**config.mk**
```make
export PLATFORM = asap7
export DESIGN_NAME = led_stream_receiver
export DESIGN_NICKNAME = d
export VERILOG_FILES = /design/src/rtl/led_pkg.sv /design/src/rtl/sync_edge_detect.sv /design/src/rtl/led_stream_receiver.sv
export SDC_FILE = /design/constraint.sdc
export NUM_CORES = 1
export LEC_CHECK = 0
export BUFFER_PORTS_ARGS = -buffer_cell BUFx2_ASAP7_75t_R
export CORE_MARGIN = 1
export CORE_UTILIZATION = 63
export CORNER = BC
export CTS_CLUSTER_DIAMETER = 20
export DETAILED_ROUTE_END_ITERATION = 16
export PLACE_DENSITY = 0.82
export SLEW_MARGIN = 15
export SYNTH_ARGS = -nofsm -noshare
export SYNTH_HDL_FRONTEND = slang
export SYNTH_SLANG_ARGS = --single-unit
```
**constraint.sdc**
```tcl
# times in ps, capacitances in fF
create_clock -name clk -period 380 [get_ports clk]
set_clock_uncertainty 15 [all_clocks]
set_input_delay 38 -clock clk [delete_from_list [all_inputs] [get_ports clk]]
set_output_delay 38 -clock clk [all_outputs]
set_load 0.5 [all_outputs]
```
**src/rtl/led_pkg.sv**
```systemverilog
// Shared types for the LED stream receiver: colour word and receive FSM states.
package led_pkg;
  localparam int unsigned COLOR_W = 24;
  typedef logic [COLOR_W-1:0] rgb_t;
  typedef enum logic {IDLE, RECV} rx_state_t;
endpackage

```
**src/rtl/sync_edge_detect.sv**
```systemverilog
// Brings the asynchronous LED clock/data into the clk domain and strobes on
// qualified LED-clock rising edges.
module sync_edge_detect (
  input  logic clk,
  input  logic rst,
  input  logic clk_in,
  input  logic d_in,
  output logic edge_stb,
  output logic data_sync
);
  logic       clk_s1, clk_s2, clk_prev;
  logic       d_s1, d_s2;
  logic       armed;
  logic [1:0] fill;

  // Arming waits until the synchroniser holds a real post-reset sample, so a
  // line held high through reset cannot masquerade as a rising edge.
  always_ff @(posedge clk) begin
    if (rst) begin
      clk_s1   <= 1'b0;
      clk_s2   <= 1'b0;
      clk_prev <= 1'b0;
      d_s1     <= 1'b0;
      d_s2     <= 1'b0;
      armed    <= 1'b0;
      fill     <= '0;
    end else begin
      clk_s1   <= clk_in;
      clk_s2   <= clk_s1;
      clk_prev <= clk_s2;
      d_s1     <= d_in;
      d_s2     <= d_s1;
      if (fill != 2'd2) fill <= fill + 2'd1;
      if (fill == 2'd2 && !clk_s2) armed <= 1'b1;
    end
  end

  assign edge_stb  = armed && clk_s2 && !clk_prev;
  assign data_sync = d_s2;
endmodule

```
**src/rtl/led_stream_receiver.sv**
```systemverilog
// Two-wire LED stream receiver: rebuilds 24-bit colours, stores one frame and
// reports frame length and framing errors after each idle gap.
module led_stream_receiver
  import led_pkg::*;
#(
  parameter int unsigned LEDS         = 50,
  parameter int unsigned FREQ         = 12_500_000,
  parameter int unsigned LATCH_CYCLES = FREQ / 2000
) (
  input  logic                       clk,
  input  logic                       rst,
  input  logic                       clkIn,
  input  logic                       dIn,
  output logic [COLOR_W-1:0]         pixel,
  output logic [$clog2(LEDS)-1:0]    pixelIdx,
  output logic                       pixel_v,
  output logic                       frameDone,
  output logic [$clog2(LEDS+1)-1:0]  frameLen,
  output logic                       partialErr,
  output logic                       overflowErr,
  output logic                       busy,
  input  logic [$clog2(LEDS)-1:0]    rdAddr,
  output logic [COLOR_W-1:0]         rdData
);
  localparam int unsigned IW = $clog2(LEDS);
  localparam int unsigned CW = $clog2(LEDS + 1);
  localparam int unsigned TW = $clog2(LATCH_CYCLES + 1);
  localparam logic [CW-1:0] LEDS_C   = CW'(LEDS);
  localparam logic [IW-1:0] LAST_IDX = IW'(LEDS - 1);
  localparam logic [TW-1:0] IDLE_MAX = TW'(LATCH_CYCLES - 1);

  rx_state_t     state, state_nxt;
  logic          edge_stb, data_sync;
  rgb_t          shreg, shifted;
  logic [4:0]    bit_cnt;
  logic [CW-1:0] led_cnt;
  logic [TW-1:0] idle_cnt;
  logic          overflow;
  logic          pix_done, room, frame_end;
  rgb_t          mem [LEDS];

  sync_edge_detect u_sync (
    .clk       (clk),
    .rst       (rst),
    .clk_in    (clkIn),
    .d_in      (dIn),
    .edge_stb  (edge_stb),
    .data_sync (data_sync)
  );

  // An edge on the terminal idle count keeps the frame alive.
  assign shifted   = {shreg[COLOR_W-2:0], data_sync};
  assign pix_done  = edge_stb && (bit_cnt == 5'd23);
  assign room      = (led_cnt < LEDS_C);
  assign frame_end = (state == RECV) && !edge_stb && (idle_cnt == IDLE_MAX);
  assign busy      = (state == RECV);

  always_ff @(posedge clk) begin
    if (rst) state <= IDLE;
    else     state <= state_nxt;
  end

  always_comb begin
    state_nxt = state;
    case (state)
      IDLE:    if (edge_stb) state_nxt = RECV;
      RECV:    if (frame_end) state_nxt = IDLE;
      default: state_nxt = IDLE;
    endcase
  end

  always_ff @(posedge clk) begin
    if (rst) begin
      shreg       <= '0;
      bit_cnt     <= '0;
      led_cnt     <= '0;
      idle_cnt    <= '0;
      overflow    <= 1'b0;
      pixel       <= '0;
      pixelIdx    <= '0;
      pixel_v     <= 1'b0;
      frameDone   <= 1'b0;
      frameLen    <= '0;
      partialErr  <= 1'b0;
      overflowErr <= 1'b0;
    end else begin
      pixel_v   <= 1'b0;
      frameDone <= 1'b0;
      if (edge_stb) begin
        shreg    <= shifted;
        idle_cnt <= '0;
        if (pix_done) begin
          bit_cnt  <= '0;
          pixel    <= shifted;
          pixelIdx <= room ? IW'(led_cnt) : LAST_IDX;
          pixel_v  <= 1'b1;
          if (room) led_cnt  <= led_cnt + 1'b1;
          else      overflow <= 1'b1;
        end else begin
          bit_cnt <= bit_cnt + 5'd1;
        end
      end else if (frame_end) begin
        frameDone   <= 1'b1;
        frameLen    <= led_cnt;
        partialErr  <= (bit_cnt != '0);
        overflowErr <= overflow;
        bit_cnt     <= '0;
        led_cnt     <= '0;
        idle_cnt    <= '0;
        overflow    <= 1'b0;
      end else if (state == RECV) begin
        idle_cnt <= idle_cnt + 1'b1;
      end
    end
  end

  always_ff @(posedge clk) begin
    if (pix_done && room) mem[IW'(led_cnt)] <= shifted;
  end

  always_ff @(posedge clk) begin
    if (rst)                      rdData <= '0;
    else if (32'(rdAddr) < LEDS)  rdData <= mem[rdAddr];
    else                          rdData <= '0;
  end
endmodule

```
**asap7_excerpts/config.mk**
```make
# Some lines of asap7/config.mk
# A value set with ?= is a default, which the design's own settings replace.
export DONT_USE_CELLS          = *x1p*_ASAP7* *xp*_ASAP7*
export DONT_USE_CELLS          += SDF* ICG*
export PLACE_DENSITY ?= 0.60
export MIN_ROUTING_LAYER       ?= M2
export MIN_CLK_ROUTING_LAYER   ?= M4
export MAX_ROUTING_LAYER       ?= M7
```
**asap7_excerpts/tech.lef**
```lef
# Some lines of asap7/lef/asap7_tech_1x_201209.lef
LAYER M1
  TYPE ROUTING ;
  DIRECTION VERTICAL ;
  PITCH 0.036 ;
  WIDTH 0.018 ;
END M1
LAYER M2
  TYPE ROUTING ;
  DIRECTION HORIZONTAL ;
  WIDTH 0.018 ;
  PITCH 0.045 0.036 ;
END M2
LAYER M3
  TYPE ROUTING ;
  DIRECTION VERTICAL ;
  PITCH 0.036 ;
  WIDTH 0.018 ;
END M3
LAYER M4
  TYPE ROUTING ;
  DIRECTION HORIZONTAL ;
  PITCH 0.048 ;
  WIDTH 0.024 ;
END M4
LAYER M5
  TYPE ROUTING ;
  DIRECTION VERTICAL ;
  PITCH 0.048 ;
  WIDTH 0.024 ;
END M5
LAYER M6
  TYPE ROUTING ;
  DIRECTION HORIZONTAL ;
  PITCH 0.064 ;
  WIDTH 0.032 ;
END M6
LAYER M7
  TYPE ROUTING ;
  DIRECTION VERTICAL ;
  PITCH 0.064 ;
  WIDTH 0.032 ;
  TYPE ROUTING ;
  DIRECTION VERTICAL ;
END M7
# Some lines of asap7/lef/asap7sc7p5t_28_R_1x_220121a.lef
SITE asap7sc7p5t
  CLASS CORE ;
  SIZE 0.054 BY 0.270 ;
END asap7sc7p5t
```
**asap7_excerpts/setRC.tcl**
```tcl
# Some lines of asap7/setRC.tcl
# Resistance in kohm and capacitance in fF, per um of wire. Final timing uses extracted values instead.
set_layer_rc -layer M2 -resistance 4.62311E-02 -capacitance 1.84542E-01
set_layer_rc -layer M3 -resistance 3.63251E-02 -capacitance 1.53955E-01
set_layer_rc -layer M4 -resistance 2.03083E-02 -capacitance 1.89434E-01
set_layer_rc -layer M5 -resistance 1.93005E-02 -capacitance 1.71593E-01
set_layer_rc -layer M6 -resistance 1.18619E-02 -capacitance 1.76146E-01
set_layer_rc -layer M7 -resistance 1.25311E-02 -capacitance 1.47030E-01
set_wire_rc -signal -resistance 3.23151E-02 -capacitance 1.73323E-01
set_wire_rc -clock -resistance 5.13971E-02 -capacitance 1.44549E-01
```
**asap7_excerpts/cells.lib**
```liberty
/* An excerpt, not the whole library; the values are those that the flow read. Cells: for some kinds
   of gate, the type with the most total area after synthesis of the first run. It also covers part
   of the worst setup path after synthesis of the first run. Delay tables are given for some arcs of
   that path. The other tables are samples, cut to their first index points. All files have the
   units and conditions of the first. Everything else is left out. */
/* asap7/lib/NLDM/asap7sc7p5t_INVBUF_RVT_FF_nldm_220122.lib.gz */
library (asap7sc7p5t_INVBUF_RVT_FF_nldm_211120) {
  delay_model : table_lookup;
  capacitive_load_unit (1,ff);
  leakage_power_unit : "1pW";
  time_unit : "1ps";
  voltage_unit : "1V";
  nom_temperature : 0;
  nom_voltage : 0.77;
  operating_conditions (PVT_0P77V_0C) {
    process : 1;
    temperature : 0;
    voltage : 0.77;
  }
  lu_table_template (delay_template_7x7_x1) {
    variable_1 : input_net_transition;
    variable_2 : total_output_net_capacitance;
  }
  cell (BUFx12f_ASAP7_75t_R) {
    area : 0.26244;
    pin (Y) {
      direction : output;
      function : "A";
      timing () {
        related_pin : "A";
        timing_sense : positive_unate;
        timing_type : combinational;
        cell_fall (delay_template_7x7_x1) {
          index_1 ("5, 10, 20, 40, 80, 160, 320");
          index_2 ("5.76, 11.52, 23.04, 46.08, 92.16, 184.32, 368.64");
          values ( \
            "12.252, 13.9989, 16.9135, 22.1278, 31.9075, 51.2091, 89.6831", \
            "13.8548, 15.603, 18.5397, 23.7199, 33.5404, 52.8436, 91.3182", \
            "16.8647, 18.6264, 21.5805, 26.7748, 36.5894, 55.8234, 94.3049", \
            "21.2243, 23.0763, 26.1282, 31.413, 41.3017, 60.529, 99.0054", \
            "27.3667, 29.3252, 32.5475, 37.9913, 47.9343, 67.343, 105.668", \
            "35.987, 38.1467, 41.6004, 47.2449, 57.2506, 76.5994, 115.15", \
            "48.4865, 50.9096, 54.6943, 60.816, 71.0482, 90.4158, 128.824" \
          );
        }
      }
    }
    pin (A) {
      direction : input;
      capacitance : 2.60175;
      rise_capacitance : 2.60175;
      fall_capacitance : 2.59691;
    }
  }
}
/* asap7/lib/NLDM/asap7sc7p5t_OA_RVT_FF_nldm_211120.lib.gz */
library (asap7sc7p5t_OA_RVT_FF_nldm_211120) {
  power_lut_template (power_template_7x7_x1) {
    variable_1 : input_transition_time;
    variable_2 : total_output_net_capacitance;
  }
  cell (OA21x2_ASAP7_75t_R) {
    area : 0.10206;
    leakage_power () {
      value : 118.393;
    }
    pin (Y) {
      direction : output;
      function : "(A1 * B) + (A2 * B)";
      internal_power () {
        related_pin : "B";
        when : "(!A1 * A2)";
        rise_power (power_template_7x7_x1) {
          index_1 ("5, 10");
          index_2 ("1.44, 2.88, 5.76");
          values ( \
            "0.2211, 0.231332, 0.242734", \
            "0.215092, 0.224645, 0.236653" \
          );
        }
      }
    }
    pin (A1) {
      direction : input;
      capacitance : 0.618357;
      rise_capacitance : 0.61012;
      fall_capacitance : 0.618357;
    }
    pin (A2) {
      direction : input;
      capacitance : 0.64849;
      rise_capacitance : 0.64849;
      fall_capacitance : 0.648421;
    }
    pin (B) {
      direction : input;
      capacitance : 0.636321;
      rise_capacitance : 0.636321;
      fall_capacitance : 0.629252;
    }
  }
}
/* asap7/lib/NLDM/asap7sc7p5t_SIMPLE_RVT_FF_nldm_211120.lib.gz */
library (asap7sc7p5t_SIMPLE_RVT_FF_nldm_250407) {
  lu_table_template (delay_template_7x7) {
    variable_1 : input_net_transition;
    variable_2 : total_output_net_capacitance;
  }
  cell (NAND2x1_ASAP7_75t_R) {
    area : 0.08748;
    cell_leakage_power : 73.0228;
    leakage_power () {
      value : 73.0228;
    }
    pin (Y) {
      direction : output;
      function : "(!A) + (!B)";
    }
    pin (A) {
      direction : input;
      capacitance : 1.07898;
      rise_capacitance : 1.07898;
      fall_capacitance : 1.04531;
    }
    pin (B) {
      direction : input;
      capacitance : 1.08055;
      rise_capacitance : 1.07894;
      fall_capacitance : 1.08055;
    }
  }
  cell (OR2x2_ASAP7_75t_R) {
    area : 0.08748;
    pin (Y) {
      direction : output;
      function : "(A) + (B)";
      timing () {
        related_pin : "A";
        timing_sense : positive_unate;
        timing_type : combinational;
        cell_fall (delay_template_7x7) {
          index_1 ("5, 10, 20, 40, 80, 160, 320");
          index_2 ("1.44, 2.88, 5.76, 11.52, 23.04, 46.08, 92.16");
          values ( \
            "16.6202, 19.0773, 23.1727, 30.3887, 44.0183, 70.8838, 124.417", \
            "17.8061, 20.2612, 24.362, 31.584, 45.2245, 72.0898, 125.627", \
            "20.041, 22.4971, 26.5933, 33.8285, 47.4623, 74.31, 127.844", \
            "23.4809, 26.0188, 30.2268, 37.5396, 51.2088, 78.0433, 131.603", \
            "28.4383, 31.1127, 35.4661, 42.9243, 56.6673, 83.543, 137.121", \
            "35.5634, 38.444, 43.0284, 50.6756, 64.5327, 91.4871, 145.055", \
            "45.8059, 49.0244, 54.0396, 62.037, 76.1454, 103.123, 156.634" \
          );
        }
      }
    }
    pin (A) {
      direction : input;
      capacitance : 0.574119;
      rise_capacitance : 0.561511;
      fall_capacitance : 0.574119;
    }
    pin (B) {
      direction : input;
      capacitance : 0.572042;
      rise_capacitance : 0.572042;
      fall_capacitance : 0.571471;
    }
  }
}
/* asap7/lib/NLDM/asap7sc7p5t_SEQ_RVT_FF_nldm_220123.lib */
library (asap7sc7p5t_SEQ_RVT_FF_nldm_220123) {
  power_lut_template (passive_power_template_7x1) {
    variable_1 : input_transition_time;
  }
  cell (DFFHQNx1_ASAP7_75t_R) {
    area : 0.2916;
    leakage_power () {
      value : 150.698;
    }
    pin (QN) {
      direction : output;
      function : "IQN";
    }
    pin (CLK) {
      direction : input;
      capacitance : 0.52201;
      rise_capacitance : 0.517449;
      fall_capacitance : 0.52201;
      internal_power () {
        when : "(!D * !QN)";
        fall_power (passive_power_template_7x1) {
          index_1 ("5, 10, 20");
          values ( \
            "0.729938, 0.724046, 0.718802" \
          );
        }
      }
    }
    pin (D) {
      direction : input;
      capacitance : 0.62135;
      rise_capacitance : 0.62135;
      fall_capacitance : 0.619256;
    }
    ff (IQN,IQNN) {
      clocked_on : "CLK";
      next_state : "!D";
    }
  }
}
```
# == Use of the excerpt's cells after synthesis of the first run ==
# synth_cells_by_type
cell,count,area_um2
DFFHQNx1,1321,385.204
OA21x2,1204,122.880
NAND2x1,1267,110.837
OR2x2,142,12.422
BUFx12f,8,2.100
types not in the excerpt (29),2910,257.876
all cells,6852,891.319

# == Slew, load and delay along the worst setup path after synthesis of the first run ==
# OpenSTA, ideal clock, no wires.
# synth_path_start
path_kind,reg-to-reg
launch_clock_arrival_ps,0.0
# synth_arcs
cell,pins,edge_in_out,in_slew_ps,fanout,load_cap_fF,cell_delay_ps,out_arrival_ps
DFFHQNx1,CLK -> QN,rise -> fall,0.0,1,1.09,32.5,32.5
BUFx4f,A -> Y,fall -> fall,15.2,7,5.62,18.2,50.7
OR4x1,C -> Y,fall -> fall,10.5,1,0.56,25.4,76.0
OR5x1,E -> Y,fall -> fall,9.3,4,3.08,41.1,117.2
BUFx6f,A -> Y,fall -> fall,23.7,10,6.61,19.3,136.5
OR4x1,C -> Y,fall -> fall,9.5,3,2.48,32.1,168.6
BUFx6f,A -> Y,fall -> fall,18.8,10,8.85,19.2,187.7
OR2x2,A -> Y,fall -> fall,11.2,1,1.33,17.9,205.6
BUFx6f,A -> Y,fall -> fall,8.1,9,12.38,17.5,223.1
BUFx12f,A -> Y,fall -> fall,13.9,10,10.81,16.6,239.6
NAND2x1,B -> Y,fall -> rise,9.1,1,0.64,7.3,246.9
OA21x2,B -> Y,rise -> rise,12.7,1,0.62,16.2,263.1
# synth_capture
arrival_time_ps,263.1
required_time_ps,349.9
slack_ps,86.8

==> results by group, run 1 <==
Logic synthesis
  • Ys Warns: 1
  • Post-synth top area cell: DFFHQNx1
  • Synth top area share: 0.4322
  • Syn avg cell area: ~0.13 um^2
  • Distinct cell type count of the synthesized netlist: 34
  • Synthesized cell area: 891.3 um^2
  • Sequential share of the synthesized area: 0.4322
  • Ranking of synthesized cells by area: DFFHQNx1 43%, OA21x2 14%, NAND2x1 12%
  • Ys async rst share: 0
  • Synthesized flop and latch total: 1321
  • Main synth FF type: DFFHQNx1
  • Post-Synthesis Cells: 6852
  • Net Count, Synth: 6862

Power and ir drop
  • Leak pwr: 675.1 nW
  • Worst vdd ir: 9.006 mV
  • P per Cell Area: 10590 nW/um^2

Place
  • Dpl ws: 32.30 ps
  • GPL Wtd Cong: 0.6058
  • PortBufs: 74
  • DP Area: 879.1 um^2
  • Final HPWL DP: 13.60 mm

GRT
  • First-pass GRT wire length: between 30 and 40 mm
  • GRT Max-Usage Layer: M2
  • Largest net degree at the start of global routing: 115
  • GRT Total Usage: 0.1538
  • Vias in the first global route: 52717
  • M3 usage in global routing: 0.3087
  • Grt total ovfl: 0
  • M2 track demand over resource: 0.3778
  • M4 usage: 0.03844

Clock tree
  • CTS tree: built
  • Reg clk slew, reported paths: 16 ps
  • Postcts setup bufs: 0
  • Sink Count: 1321
  • Clock Path Buffers: 3
  • Clock root buffer: BUFx8
  • H-tree depth: 3
  • Worst-Skew Late Latency: 84 ps
  • Num CTS Buffers: 67

Timing
  • Fin crit share: 0.9545
  • Unrepaired setup endpoints after global routing: no
  • Worst Tran Pin Value: about 300 ps
  • Final worst slack: 17.29 ps
  • Slew HR: 0.04697
  • Final TNS setup: 0 ps
  • Slew Limit Fails: 0
  • Period minus WS final: between 300 and 400 ps
  • Max frequency: 2757 MHz
  • Final hold violations: 0
  • Setup violation total in the final timing report: 0
  • Hold slack: about 12 ps

Floorplanning
  • Die width: 39.61 um
  • Die Ht: 39.61 um
  • Initial core utilization: 0.6319
  • Die area: 1569 um^2
  • Std cell rows: between 100 and 150
  • Std-Cell Core Area: 1411 um^2
  • IO Count: 75

Setup path
  • R2R depth: 7
  • CP Launch Type: flop
  • Critical setup path kind: reg2reg
  • Arrival time of the worst setup path: 418 ps
  • CP required: 436 ps
  • CP Capture Type: flop
  • Crit-path max FO: 25

Layout
  • Layout cell share with drive strength beyond 1: 0.3828
  • Final net count: 6596
  • Commonest non-fill, non-tap cell in the layout: DFFHQNx1
  • Commonest cells after routing, fill and taps aside: 1321 x DFFHQNx1, 1267 x NAND2x1, 1204 x OA21x2
  • Fillers: 6751
  • Diode count: 0
  • Final instance area: 909.3 um^2
  • Area Overhead vs Synth: 2.012%

Routing
  • DR vias: between 60000 and 70000
  • DRT Pass-1 Iters: 6
  • Final ANT Viol Nets: 0
  • Total Wirelength: 20.74 mm
  • Number of remaining DRC errors: 0
  • Vias per cell: 8.760
  • Wire per inst: 2.969 um
  • DR iter-0 viols: 1592

Outcome
  • Status: complete, no violations

Worst hold path
  • Worst hold path depth: 7
  • Type of the tightest min-delay check: in2reg

Run
  • Maxcap violations: 0
-- path summary, 6_finish.rpt --
path	to	from	slack (ps)
worst min-delay path	u_sync.d_s1	dIn	12
worst min register to register	u_sync.clk_s2	u_sync.clk_s1	18
worst max register to register	mem[30][5]	bit_cnt[2]	17
worst max-delay path	mem[30][5]	bit_cnt[2]	17
-- Yosys cell counts (22+ instances only) --
master / instances
AND2x2: 274
INVx1: 477
BUFx3: 66
AND3x1: 86
OR5x1: 23
OA211x2: 420
OAI22x1: 23
OAI21x1: 101
AO21x1: 144
NAND2x1: 1267
DFFHQNx1: 1321
OR3x1: 351
OR2x2: 142
OA33x2: 22
AO221x1: 43
OA21x2: 1204
NOR2x1: 60
BUFx6f: 27
AOI22x1: 42
BUFx2: 553
AOI21x1: 122
-- cell families after synthesis --
group | after synthesis | share of synthesized area
simple gates | 2237 | 0.2213
compound gates | 2147 | 0.2624
flops | 1321 | 0.4322
buf+inv | 1144 | 0.08359
xor+xnor | 3 | 0.0005398
-- state kept, by name, indices dropped and copies added, names as in the netlist, 5 cells and up --
name,cells
mem,1200
frameLen,6
shreg,23
rdData,24
bit_cnt,5
pixelIdx,6
led_cnt,6
idle_cnt,13
pixel,24
-- worst max-delay path: stages, from the launching register on --
cell and delay (ps):
DFFHQNx1 50, OR4x1 30, OR5x1 56, OR5x2 58, BUFx6f 25, OR2x2 49
NAND2x1 20, OA21x2 18
-- through the flow --
stage               cells    util  power (W)
floorplan            6852       -   0.005850
global placement     6844  0.6233   0.005948
detailed placement   6844  0.6233   0.005948
CTS                  6984  0.6446   0.009607
global route         6984  0.6446   0.009750
finish               6984  0.6446   0.009628
-- final cells by class --
class	instances	area, um^2	share of cell area
Inverter	477	20.91	0.02299
Timing Repair Buffer	332	32.73	0.03600
Multi-Input combinational cell	4387	431.7	0.4748
Clock buffer	98	25.89	0.02848
Clock inverter	21	2.697	0.002967
Tap cell	348	10.15	0.01116
Sequential cell	1321	385.2	0.4236
-- routing by layer --
metal | share of wire | wire [um]
M7 | 0 | 0
M6 | 0.00058 | 12
M5 | 0.025 | 519
M4 | 0.14 | 2971
M3 | 0.48 | 9952
M2 | 0.35 | 7281
-- what timing repair did --
action	in CTS	in global routing
resized for setup	0	0
hold buffers	21	0
hold endpoints to repair	26	0
-- power by group --
group | switching, W | internal, W | total, W | leakage, nW
Combinational | 0.000303 | 0.000231 | 0.000535 | 468
Sequential | 0.00000607 | 0.00523 | 0.00524 | 180
Clock | 0.00190 | 0.00195 | 0.00386 | 27.3
(Power assumes the default switching activity.)
==> run 2, diff against run 1 <==
- SYNTH_HIERARCHICAL: default -> 1
- SYNTH_MINIMUM_KEEP_SIZE: default -> 0
==> run 2 against run 1 <==
Compared with the run above:
- non-clock buffer count shrank 3
- global-route usage increased by 0.39 points
- sequential share of layout area decreased by 0.058 points
- first-iteration DRC count up 13%
- maximum frequency grew 0.32%
- die area down 0.25%
- largest cell class unchanged
==> results by group, run 2 <==
Logic synthesis
  • Synthesized cell area: 889.0 um^2 (-0.26%)
  • Sequential share of the synthesized area: 0.4333 (+0.001141)
  • Main synth FF type: DFFHQNx1
  • Synthesized flop and latch total: 1321 (unchanged)
  • Post-Synthesis Cells: 6886 (+0.50%)
  • Post-synth top area cell: DFFHQNx1
  • Net Count, Synth: 6896 (+0.50%)
  • Ys async rst share: 0 (unchanged)
  • Ranking of synthesized cells by area: DFFHQNx1 43%, OA21x2 14%, NAND2x1 12%
  • Synth top area share: 0.4333 (+0.001141)
  • Syn avg cell area: 0.1291 um^2 (-0.76%)
  • Distinct cell type count of the synthesized netlist: 37 (+8.8%)
  • Ys Warns: 33 (+32)
  • Synth cell count leaders: 1321 x DFFHQNx1, 1237 x NAND2x1, 1221 x OA21x2, 603 x BUFx2, 498 x INVx1
  • Most numerous cell in the Yosys netlist: DFFHQNx1

Floorplanning
  • Die area: 1565 um^2 (-0.25%)
  • Die width: 39.56 um (-0.12%)
  • Die Ht: 39.56 um (-0.12%)
  • IO Count: 75 (unchanged)
  • Std-Cell Core Area: 1398 um^2 (-0.86%)
  • Std cell rows: 138 (-0.72%)
  • Initial core utilization: 0.6357 (+0.003817)

Timing
  • Setup violation total in the final timing report: 0 (unchanged)
  • Slew HR: 0.007222 (-0.03975)
  • Slew Limit Fails: 0 (unchanged)
  • Unrepaired setup endpoints after global routing: no
  • Final hold violations: 0 (unchanged)
  • Fin crit share: 0.9514 (-0.003090)
  • Max frequency: 2766 MHz (+0.32%)
  • Worst Tran Pin Value: 317.7 ps (+12.72 ps)
  • Final TNS setup: 0 ps (unchanged)
  • Period minus WS final: 361.5 ps (-1.174 ps)

Clock tree
  • Reg clk slew, reported paths: 15 ps (about the same)
  • Worst-Skew Late Latency: 82 ps (-3 ps)
  • Postcts setup bufs: 0 (unchanged)
  • Clock root buffer: BUFx8
  • Sink Count: 1321 (unchanged)
  • H-tree depth: 3 (unchanged)
  • Num CTS Buffers: 67 (unchanged)
  • Clock Path Buffers: 3 (unchanged)
  • Hold-fix buffers, CTS: 16 (-24%)
  • Post-CTS Resized: 0 (unchanged)
  • CTS tree: built

Place
  • PortBufs: 74 (unchanged)
  • DP Area: 879.6 um^2 (about the same)
  • GPL Wtd Cong: 0.6238 (+3.0%)
  • Final HPWL DP: 14.10 mm (+3.7%)
  • Placed cell count: 6876 (+0.47%)

Setup path
  • Worst flop-to-flop path startpoint: bit_cnt[0]
  • R2R depth: 8 (+1)
  • Flop2flop setup slack: 18 ps (about the same)
  • CP Launch Type: flop
  • Crit-path max FO: 46 (+84%)
  • Critical setup path kind: reg2reg
  • Worst R2R End: mem[35][2]
  • CP Capture Type: flop
  • CP required: 434 ps (about the same)
  • Arrival time of the worst setup path: 416 ps (-2 ps)

GRT
  • Grt total ovfl: 0 (unchanged)
  • Vias in the first global route: 52796 (+0.15%)
  • Largest net degree at the start of global routing: 121 (+5.2%)
  • GRT Total Usage: 0.1577 (+0.003902)
  • First-pass GRT wire length: 31.17 mm (+1.8%)

Layout
  • Area Overhead vs Synth: 2.429%
  • Commonest cells after routing, fill and taps aside: 1319 x DFFHQNx1, 1237 x NAND2x1, 1221 x OA21x2
  • Max reg flops: 1200 (unchanged)
  • Final net count: 6625 (+0.44%)
  • Fillers: 6905 (+2.3%)
  • Diode count: 0 (unchanged)
  • Final Non-Filler Cells: 7011 (+0.39%)
  • Final instance area: 910.6 um^2 (+0.14%)
  • Layout cell share with drive strength beyond 1: 0.3769 (-0.005866)
  • Biggest regs: mem x1200, pixel x24, rdData x24
  • Largest Register: mem
  • Commonest non-fill, non-tap cell in the layout: DFFHQNx1

Power and ir drop
  • Leak pwr: 686.6 nW (+1.7%)
  • Worst vdd ir: 8.443 mV (-6.2%)
  • Total Power: 0.009830 W (+2.1%)
  • P per Cell Area: 10800 nW/um^2 (+2.0%)

Worst hold path
  • Worst Hold End: bit_cnt[0]
  • Hold Startpoint: rst
  • Type of the tightest min-delay check: in2reg
  • Worst hold path depth: 5 (-2)

Routing
  • DRT Pass-1 Iters: 5 (-1)
  • Vias per cell: 8.861 (+1.2%)
  • DR vias: 62126 (+1.5%)
  • Wire per inst: 3.050 um (+2.7%)
  • Number of remaining DRC errors: 0 (unchanged)
  • Final ANT Viol Nets: 0 (unchanged)
  • Total Wirelength: 21.38 mm (+3.1%)
  • DR iter-0 viols: 1804 (+13%)

Outcome
  • Status: complete, no violations

Run
  • Maxcap violations: 0 (unchanged)
[run 2: cell types whose count changed after synthesis, moves of 42 or more]
cell,previous run,this run
OR3x1,351,217
OA211x2,420,468
AO21x1,144,406
AND2x2,274,228
OR2x2,142,84
AND3x1,86,128
BUFx2,553,603
[run 2: how the worst max path moves through the flow]
stage                  start     endpoint  slack [ps]  depth (start not counted)
6_report          bit_cnt[0]   mem[35][2]          18                          8
5_1_grt        u_sync/clk_s2  mem[11][17]          16                          8
4_1_cts           bit_cnt[0]  mem[11][23]          33                          7
3_5_place_dp      bit_cnt[0]  mem[11][22]          36                          7
3_3_place_gp   u_sync/clk_s2  mem[11][14]          42                          8
2_1_floorplan  u_sync/clk_s2   mem[5][10]          72                         12
[run 2: worst max-delay path: stages (launching register included)]
cell,delay [ps]
DFFHQNx1,58
NOR3x1,22
AND4x1,39
AND5x1,72
BUFx3,30
NAND2x1,9
BUFx6f,21
NAND2x1,22
OA21x2,18
[run 2: cell families after synthesis]
| group | count (synthesis) | share of synthesized area |
|---|---|---|
| xor+xnor | 7 | 0.001263 |
| flops | 1321 | 0.4333 |
| compound gates | 2390 | 0.2847 |
| simple gates | 1999 | 0.1991 |
| buf+inv | 1169 | 0.08164 |
[run 2: per-layer routing]
layer	wire length (um)	vias to the layer above	GRT usage
M7	0	-	0
M6	1	0	0
M5	517	4	0.02551
M4	3265	333	0.04461
M3	10430	4962	0.3229
M2	7168	34269	0.3769
M1	-	22558	-
[run 2: final cells by class]
type / count / area, um^2 / share of cell area
clock inverter: 14 / 1.429 / 0.001569
clock buffer: 105 / 28.39 / 0.03118
sequential: 1321 / 385.2 / 0.4231
multi-input combinational: 4396 / 431.6 / 0.4740
inverter: 500 / 21.97 / 0.02413
tap: 346 / 10.09 / 0.01108
timing repair buffer: 329 / 31.86 / 0.03499
[run 2: power breakdown]
part,internal (W),switching (W)
sequential,0.00524,0.0000110
clock,0.00212,0.00187
combinational,0.000237,0.000350
total,0.00759,0.00223
[run 2: metrics by stage]
step,hold slack [ps],setup WS [ps],utilization
finish,12.06,18.46,0.6512
global route,4.672,15.59,0.6512
CTS,0.5798,32.51,0.6512
detailed placement,18.51,35.90,0.6290
global placement,18.43,42.37,0.6290
floorplan,17.41,72.30,-
